**src/rtl/branch_predict_unit.sv**
```systemverilog
// rtl/branch_predict_unit.sv - direct-mapped BTB with 2-bit direction counters and mispredict redirect
//
// Fetch side : f_valid/f_pc/flush in; p_valid/p_taken/p_dst out one cycle later.
// Decode side: u_valid/u_pc/u_is_branch/u_taken/u_dst/u_pred_taken/u_pred_dst in;
//              redirect_en/redirect_pc out one cycle later.
// Clock/reset: clk, resetn (asynchronous, active low).
`timescale 1ns/1ps
module branch_predict_unit #(
    parameter int         ENTRIES  = 16,
    parameter int         IDX_W    = $clog2(ENTRIES),
    parameter logic [1:0] CNT_INIT = 2'b10
) (
    input  logic        clk,
    input  logic        resetn,
    input  logic        f_valid,
    input  logic [31:0] f_pc,
    input  logic        flush,
    output logic        p_valid,
    output logic        p_taken,
    output logic [31:0] p_dst,
    input  logic        u_valid,
    input  logic [31:0] u_pc,
    input  logic        u_is_branch,
    input  logic        u_taken,
    input  logic [31:0] u_dst,
    input  logic        u_pred_taken,
    input  logic [31:0] u_pred_dst,
    output logic        redirect_en,
    output logic [31:0] redirect_pc
);
    localparam int TAG_W = 30 - IDX_W;

    // Only the valid bits need reset; tag/dst/cnt are qualified by valid.
    logic [ENTRIES-1:0] tbl_valid;
    logic [TAG_W-1:0]   tbl_tag [ENTRIES];
    logic [31:0]        tbl_dst [ENTRIES];
    logic [1:0]         tbl_cnt [ENTRIES];

    logic [IDX_W-1:0] f_idx;
    logic [IDX_W-1:0] u_idx;
    logic [TAG_W-1:0] f_tag;
    logic [TAG_W-1:0] u_tag;
    logic             f_hit;
    logic             u_hit;
    logic             f_req;
    logic             f_take;
    logic             do_alloc;
    logic             do_train;
    logic             do_inval;
    logic [1:0]       cnt_next;
    logic             mispredict;
    logic [31:0]      fix_pc;
    logic             unused_pc_bits;

    assign f_idx = f_pc[2+IDX_W-1:2];
    assign u_idx = u_pc[2+IDX_W-1:2];
    assign f_tag = f_pc[31:2+IDX_W];
    assign u_tag = u_pc[31:2+IDX_W];

    // Fetch PCs are word aligned; the low bits carry no information here.
    assign unused_pc_bits = ^f_pc[1:0];

    assign f_hit  = tbl_valid[f_idx] && (tbl_tag[f_idx] == f_tag);
    assign u_hit  = tbl_valid[u_idx] && (tbl_tag[u_idx] == u_tag);
    assign f_req  = f_valid && !flush;
    assign f_take = f_req && f_hit && tbl_cnt[f_idx][1];

    assign do_alloc = u_valid && u_is_branch && !u_hit && u_taken;
    assign do_train = u_valid && u_is_branch && u_hit;
    assign do_inval = u_valid && !u_is_branch && u_hit;

    always_comb begin
        cnt_next = tbl_cnt[u_idx];
        if (u_taken && tbl_cnt[u_idx] != 2'b11) begin
            cnt_next = tbl_cnt[u_idx] + 2'b01;
        end else if (!u_taken && tbl_cnt[u_idx] != 2'b00) begin
            cnt_next = tbl_cnt[u_idx] - 2'b01;
        end
    end

    always_comb begin
        mispredict = 1'b0;
        fix_pc     = u_pc + 32'd4;
        if (u_valid) begin
            if (u_is_branch) begin
                mispredict = (u_pred_taken != u_taken) ||
                             (u_taken && u_pred_taken && (u_pred_dst != u_dst));
                // Not-taken resumes past the delay slot.
                fix_pc     = u_taken ? u_dst : (u_pc + 32'd8);
            end else begin
                mispredict = u_pred_taken;
            end
        end
    end

    always_ff @(posedge clk or negedge resetn) begin
        if (!resetn) begin
            tbl_valid <= '0;
        end else if (do_alloc) begin
            tbl_valid[u_idx] <= 1'b1;
        end else if (do_inval) begin
            tbl_valid[u_idx] <= 1'b0;
        end
    end

    always_ff @(posedge clk) begin
        if (do_alloc) begin
            tbl_tag[u_idx] <= u_tag;
            tbl_dst[u_idx] <= u_dst;
            tbl_cnt[u_idx] <= CNT_INIT;
        end else if (do_train) begin
            tbl_cnt[u_idx] <= cnt_next;
            if (u_taken) begin
                tbl_dst[u_idx] <= u_dst;
            end
        end
    end

    always_ff @(posedge clk or negedge resetn) begin
        if (!resetn) begin
            p_valid     <= 1'b0;
            p_taken     <= 1'b0;
            p_dst       <= '0;
            redirect_en <= 1'b0;
            redirect_pc <= '0;
        end else begin
            p_valid     <= f_req;
            p_taken     <= f_take;
            p_dst       <= f_take ? tbl_dst[f_idx] : 32'd0;
            redirect_en <= mispredict;
            redirect_pc <= mispredict ? fix_pc : 32'd0;
        end
    end
endmodule
```
**config.mk**
```make
export PLATFORM = ihp-sg13g2
export DESIGN_NAME = branch_predict_unit
export DESIGN_NICKNAME = d
export VERILOG_FILES = /design/src/rtl/branch_predict_unit.sv
export SDC_FILE = /design/constraint.sdc
export NUM_CORES = 1
export LEC_CHECK = 0
export ABC_AREA = 1
export BUFFER_PORTS_ARGS = -buffer_cell sg13g2_buf_2
export CAP_MARGIN = 40
export CORE_ASPECT_RATIO = 0.7
export CORE_MARGIN = 18
export CORE_UTILIZATION = 55
export CTS_BUF_LIST = sg13g2_buf_2 sg13g2_buf_4 sg13g2_buf_8
export DETAILED_ROUTE_END_ITERATION = 7
export PLACE_DENSITY = 0.84
export SLEW_MARGIN = 15
export SYNTH_ARGS = -nofsm -noshare
export SYNTH_HDL_FRONTEND = slang
export SYNTH_SLANG_ARGS = --single-unit
```
**constraint.sdc**
```tcl
create_clock -name clk -period 1.8 [get_ports clk]
set_input_delay 0 -clock clk [delete_from_list [all_inputs] [get_ports clk]]
set_output_delay 0 -clock clk [all_outputs]
set_load 0.02 [all_outputs]
```
==> impl_metrics.env, run 1 <==
export IMPL_ys_flop_type="dfrbpq_1"
export IMPL_layout_commonest_cell="o21ai_1"
export IMPL_nWellTaps=0
export IMPL_numPortBuffers=200
export IMPL_clock_latency_ps=490
export IMPL_startpoint_type="flip-flop"
export IMPL_p_leak_uw=4.76
export IMPL_dp_hpwl_um=240000
export IMPL_status="finished with violations"
export IMPL_cts_tree="done"
export IMPL_powerDensity_nw_per_um2=422
export IMPL_worst_ep_arrival_time_ps=2650
export IMPL_combPwrFrac=0.144
export IMPL_gr_usage_all_layers=0.177
export IMPL_ys_types=38
export IMPL_failed_checks="fanout limit, setup timing"
export IMPL_final_min_period_over_clock_period=1.28
export IMPL_core_area_um2=196000
export IMPL_synth_cell_area_um2=108000
export IMPL_routedWlPerCell_um=35.2
export IMPL_grt_pass1_vias=60100
export IMPL_antenna_found_initial=1
export IMPL_overflow=0
export IMPL_pin_count=203
export IMPL_vias_per_cell=6.64
export IMPL_grt_first_pass_wirelength_um=475000
export IMPL_drt_iter0_drc=7848
export IMPL_grt_max_degree=17
export IMPL_drv_fanout=1
export IMPL_ys_warn_count=1
export IMPL_ys_ff_latch=1043
export IMPL_metal2Wirelength_um=141000
export IMPL_clockBufferDepth=4
export IMPL_dpl_cell_count=9499
export IMPL_routed_top_layer="Metal5"
export IMPL_start_util=0.552
export IMPL_final_util=0.712
export IMPL_dieArea_um2=231000
export IMPL_routed_wl_um=348000
export IMPL_peakVddDrop_mv=16.0
export IMPL_p_clk_frac=0.238
export IMPL_cp_max_fo=6
export IMPL_max_freq_ghz=0.434
export IMPL_place_gp_congestion=0.587
export IMPL_p_switching_uw=13100
export IMPL_swShare=0.221
export IMPL_drc=0
export IMPL_syn_avg_cell_area_um2=14.9
export IMPL_hold_path_class="input port to flip-flop"
export IMPL_final_cell_mix="o21ai_1 (1388), nand2_1 (1287), buf_1 (1110), dfrbpq_1 (1022), tiehi (960)"
export IMPL_cap_violations=0
export IMPL_stdcell_count=9896
export IMPL_intPower_uw=46000
export IMPL_cts_sinks=1043
export IMPL_vias=65700
export IMPL_wl_metal4_um=51500
export IMPL_setup_viol=503
export IMPL_cts_buffers=180
export IMPL_finalMaxSlewViolations=0
export IMPL_slew_headroom=0.838
export IMPL_fp_dieH_um=407
export IMPL_finClkSkew_ps=23.6
export IMPL_hold_violations=0
export IMPL_fin_crit_ps=2300
export IMPL_seq_power_share=0.617
export IMPL_setup_tns_ps=-158070
export IMPL_fin_ws_ps=-503
export IMPL_layout_nets=10000
export IMPL_rows=98
export IMPL_rsz0062_at_grt="true"
export IMPL_dr_pass1_iters=5
export IMPL_critical_path_class="flip-flop to flip-flop"
export IMPL_holdWs_ps=96.1
export IMPL_root_buffer="buf_8"
export IMPL_layout_drive_gt1_share=0.203
export IMPL_clk_pin_slew_worst_paths_ps=40
export IMPL_worstPathRequired_ps=2150
export IMPL_area_growth_pct=29.0
export IMPL_route_metal3_wl_um=149000
export IMPL_h_tree_depth=5
export IMPL_drtAntennaViolNets=0
export IMPL_worst_pin_slew_ps=406
export IMPL_syn_instance_count=7294
export IMPL_ys_seq_area_frac=0.472
export IMPL_die_w_um=567
export IMPL_setup_worst_path_end_class="flip-flop"
-- flip-flops by register name, indices dropped and copies added (netlist names) --
name         cells
tbl_valid       16
tbl_tag        416
p_dst           32
p_taken          1
redirect_pc     32
tbl_cnt         32
tbl_dst        512
redirect_en      1
p_valid          1
-- worst max-delay path, cell delays in order, from the launching register on --
cell and delay (ps):
dfrbpq_1 200, buf_1 120, nand2_1 70, nand2_1 80, nor2_1 80, nor2_1 80
nor2_2 130, nand2_2 90, buf_1 90, nand2_1 40, nand2_1 80, nor2_1 120
nand2_1 100, nor3_2 150, nand3_1 180, buf_2 120, nor2_2 190, nand3_1 190
nand2_2 60
-- worst paths after layout --
| check | from | end | slack (ps) | cells past startpoint |
|---|---|---|---|---|
| worst max register to register | tbl_tag[8][23] | tbl_cnt[3][0] | -500 | 18 |
| worst min register to register | tbl_dst[8][15] | tbl_dst[8][15] | 290 | 2 |
| worst min-delay path | f_pc[23] | p_dst[17] | 100 | 8 |
| max in group asynchronous | resetn | tbl_valid[1] | 970 | 4 |
| min in group asynchronous | resetn | p_dst[9] | 280 | 3 |
| worst max-delay path | tbl_tag[8][23] | tbl_cnt[3][0] | -500 | 18 |
-- kinds of logic after synthesis --
logic type	synth area share
AND/OR/NAND/NOR	0.246
buffers and inverters	0.112
XOR/XNOR	0.00563
other	0.0000670
flip-flops	0.472
multiplexers	0.00502
AO/OA/AOI/OAI	0.160
-- repair_timing --
item                       4_1_cts  5_1_grt
gates resized for setup        383      476
hold buffers                    72        5
setup endpoints to repair      497      499
hold endpoints to repair       245        4
pin swaps                       67      110
setup buffers                  100       79
-- through the flow --
step | total power [uW] | worst slack [ps] | cell area [um2]
after detailed placement | 43800 | -757 | 126000
after global placement | 43400 | -508 | 126000
after floorplan | 40700 | 102 | 115000
final | 59000 | -503 | 140000
after global routing | 60300 | -527 | 140000
after CTS | 57400 | -196 | 137000
-- per-layer routing --
metal,track usage,up-vias
Metal1,-,29000
Metal4,0.0358,548
Metal5,0.00755,-
Metal3,0.291,6312
Metal2,0.386,29800
-- power by group through the flow --
stage	Clock, uW	Combinational [uW]	Sequential [uW]
2_1_floorplan	0	4380	36300
3_3_place_gp	0	6920	36400
3_5_place_dp	0	7250	36500
4_1_cts	13600	7560	36300
5_1_grt	14700	9100	36500
6_report	14100	8530	36400
-- layout make-up --
| cell class | count | area [um2] |
|---|---|---|
| inverters | 412 | 2320 |
| flip-flops and latches | 1043 | 51100 |
| clock inverters | 2 | 16.3 |
| tie cells | 960 | 6970 |
| multi-input cells | 5187 | 46800 |
| repair buffers | 2108 | 28200 |
| clock buffers | 183 | 4320 |
| diodes | 1 | 5.44 |
| fillers | 8083 | 56600 |
-- synthesized netlist by cell type (3+ instances only) --
library cell  number  area, um2
nand3b_1           5       63.5
nor3_1            65        590
mux2_1            30        544
dfrbpq_1        1043      51100
and2_1            38        345
a22oi_1           63        683
inv_2              8       58.1
nor4_1             9       98.0
buf_4             72       1050
buf_8             89       2100
nand2_2          339       3690
nor2_2           107       1160
buf_16            74       3360
o21ai_1         1388      12600
inv_8              3       54.4
buf_2            160       1450
nor2_1           417       3030
nor3_2             5       81.6
a21oi_2            4       58.1
nand2b_1         138       1250
buf_1            256       1860
a221oi_1          18        261
inv_4              3       32.7
inv_1            398       2170
a21o_1             5       63.5
nand3_1          488       4430
xor2_1            15        218
xnor2_1           27        392
nor2b_1           20        181
nand2_1         1582      11500
a21oi_1          405       3670
nor2b_2            3       38.1
nand4_1           10        109
Power figures use the tool's default switching activity.
==> run 2: changes to the inputs <==
--- a/config.mk
+++ b/config.mk
@@ -13,6 +13,7 @@
 export CORE_UTILIZATION = 55
 export CTS_BUF_LIST = sg13g2_buf_2 sg13g2_buf_4 sg13g2_buf_8
 export DETAILED_ROUTE_END_ITERATION = 7
+export MAX_ROUTING_LAYER = Metal4
 export PLACE_DENSITY = 0.84
 export SLEW_MARGIN = 15
 export SYNTH_ARGS = -nofsm -noshare
==> run 2 against run 1 <==
Against the previous run:
- worst hold slack worse by 18 ps
- the run ends with DRC, fanout limit, setup timing unresolved
- clock power is essentially flat
- via count rose by 1.8%
- power about the same
- flip-flop and latch count unchanged
- sequential share of layout area up 0.17 points
- die area did not move
- wire length up 1.3%
- setup slack worse by 240 ps
- global-route usage is 6.8 points higher
- non-clock buffer count is 4 lower
==> impl_metrics.env, run 2 (synthesis results as in run 1) <==
export IMPL_metal2Wirelength_um=141000
export IMPL_die_w_um=567
export IMPL_route_metal3_wl_um=158000
export IMPL_cts_tree="done"
export IMPL_layout_commonest_cell="nand2_1"
export IMPL_root_buffer="buf_8"
export IMPL_numPortBuffers=200
export IMPL_worst_pin_slew_ps=487
export IMPL_regMostFlops="tbl_dst"
export IMPL_wl_metal4_um=54200
export IMPL_antennaDiodeCount=0
export IMPL_multiInputGateArea_um2=46300
export IMPL_power_total_uw=59000
export IMPL_pre_cts_ws_ps=-757
export IMPL_fin_crit_ps=2540
export IMPL_drtAntennaViolNets=0
export IMPL_cts_sinks=1043
export IMPL_dp_hpwl_um=240000
export IMPL_final_cell_mix="nand2_1 (1396), o21ai_1 (1388), buf_1 (1111), dfrbpq_1 (1028), tiehi (960)"
export IMPL_dieArea_um2=231000
export IMPL_r2r_setup_slack_ps=-740
export IMPL_finClkSkew_ps=31.0
export IMPL_hold_violations=0
export IMPL_fp_dieH_um=407
export IMPL_grt_first_pass_wirelength_um=481000
export IMPL_grt_pass1_vias=60600
export IMPL_critical_path_class="flip-flop to flip-flop"
export IMPL_top_regs="tbl_dst x512, tbl_tag x416"
export IMPL_layout_nets=10000
export IMPL_cts_buffers=180
export IMPL_startpoint="tbl_tag[13][23]"
export IMPL_dr_pass1_iters=8
export IMPL_layout_drive_gt1_share=0.190
export IMPL_powerDensity_nw_per_um2=424
export IMPL_start_util=0.552
export IMPL_clock_latency_ps=500
export IMPL_core_area_um2=196000
export IMPL_final_min_period_over_clock_period=1.41
export IMPL_worst_ep_arrival_time_ps=2870
export IMPL_vias_per_cell=6.76
export IMPL_cap_violations=0
export IMPL_rsz0062_at_grt="true"
export IMPL_routedWlPerCell_um=35.7
export IMPL_grt_max_degree=17
export IMPL_seqCellArea_um2=51100
export IMPL_routed_top_layer="Metal4"
export IMPL_peakVddDrop_mv=15.4
export IMPL_vias=66900
export IMPL_routed_wl_um=353000
export IMPL_fin_ws_ps=-740
export IMPL_pin_count=203
export IMPL_drv_fanout=1
export IMPL_overflow=0
export IMPL_area_growth_pct=28.3
export IMPL_max_freq_ghz=0.394
export IMPL_nWellTaps=0
export IMPL_drc=20
export IMPL_worstSetupEndpoint="tbl_tag[13][9]"
export IMPL_h_tree_depth=5
export IMPL_finalMaxSlewViolations=0
export IMPL_fillers=8136
export IMPL_worstPathRequired_ps=2130
export IMPL_clockBufferDepth=4
export IMPL_p_leak_uw=4.79
export IMPL_rows=98
export IMPL_cp_max_fo=8
export IMPL_worstRegToRegCells=20
export IMPL_largest_register_ffs=512
export IMPL_failed_checks="DRC, fanout limit, setup timing"
export IMPL_place_gp_congestion=0.740
export IMPL_status="finished with violations"
export IMPL_clk_pin_slew_worst_paths_ps=40
export IMPL_setup_worst_path_end_class="flip-flop"
export IMPL_antenna_found_initial=0
export IMPL_setup_viol=511
export IMPL_hold_path_class="input port to flip-flop"
export IMPL_slew_headroom=0.806
export IMPL_setup_tns_ps=-273410
export IMPL_startpoint_type="flip-flop"
export IMPL_timing_rr_start="tbl_tag[13][23]"
export IMPL_drt_iter0_drc=8618
export IMPL_gr_usage_all_layers=0.245
export IMPL_rr_endpoint="tbl_tag[13][9]"
[run 2: cell types whose count changed in the layout (fill, tap and decap cells not counted), sizes merged]
cell	previous run	this run
dlygate4sd3	77	75
buf	2214	2212
antennanp	1	0
[run 2: worst min-delay path by stage]
stage	from	end	slack [ps]	depth (start not counted)
2_1_floorplan	flush	p_valid	60	1
3_3_place_gp	u_pc[1]	redirect_pc[1]	190	3
3_5_place_dp	u_pc[1]	redirect_pc[1]	190	3
4_1_cts	u_pc[16]	redirect_pc[16]	7	5
5_1_grt	u_dst[19]	redirect_pc[19]	40	4
6_report	f_pc[23]	p_dst[17]	80	8
[run 2: layer usage]
layer | vias up | GRT usage
Metal1 | 29000 | -
Metal5 | - | -
Metal2 | 30500 | 0.400
Metal4 | 0 | 0.0223
Metal3 | 7398 | 0.300
[run 2: metrics by stage]
step,hold WS [ps],cell area (um2),util,std cells
3_3_place_gp,192,126000,0.644,9491
4_1_cts,7.40,137000,0.696,9841
5_1_grt,38.7,139000,0.708,9891
2_1_floorplan,61.3,115000,-,8253
6_report,77.9,139000,0.708,9891
3_5_place_dp,190,126000,0.644,9499
[run 2: layout make-up]
| type | count | area share |
|---|---|---|
| flip-flops and latches | 1043 | 0.368 |
| multi-input cells | 5187 | 0.333 |
| repair buffers | 2104 | 0.201 |
| tie cells | 960 | 0.0501 |
| clock buffers | 183 | 0.0310 |
| inverters | 412 | 0.0166 |
| clock inverters | 2 | 0.000117 |
[run 2: worst max-delay path: stages, from the launching register on]
cell and delay [ps]:
dfrbpq_1 200, buf_1 100, nand2_1 70, nand2_1 120, nor2_1 120, nor2_1 90, nor2_2 100, nand3_1 140
nand2_2 90, nand3_1 270, nor3_2 170, nand2_2 100, nand2_2 90, inv_8 60, buf_16 90, nand2_2 100
buf_2 120, buf_8 80, buf_16 80, nand2_2 60, o21ai_1 80
[run 2: power breakdown]
group / switching, uW / internal, uW
Sequential: 1290 / 35100
Combinational: 5240 / 3220
Clock: 6560 / 7520
[run 2: repair_timing]
action | 4_1_cts | 5_1_grt
hold endpoints to repair | 245 | 2
setup endpoints to repair | 497 | 499
hold buffers | 72 | 3
setup buffers | 100 | 62
gates resized for setup | 383 | 308
pin swaps | 67 | 71
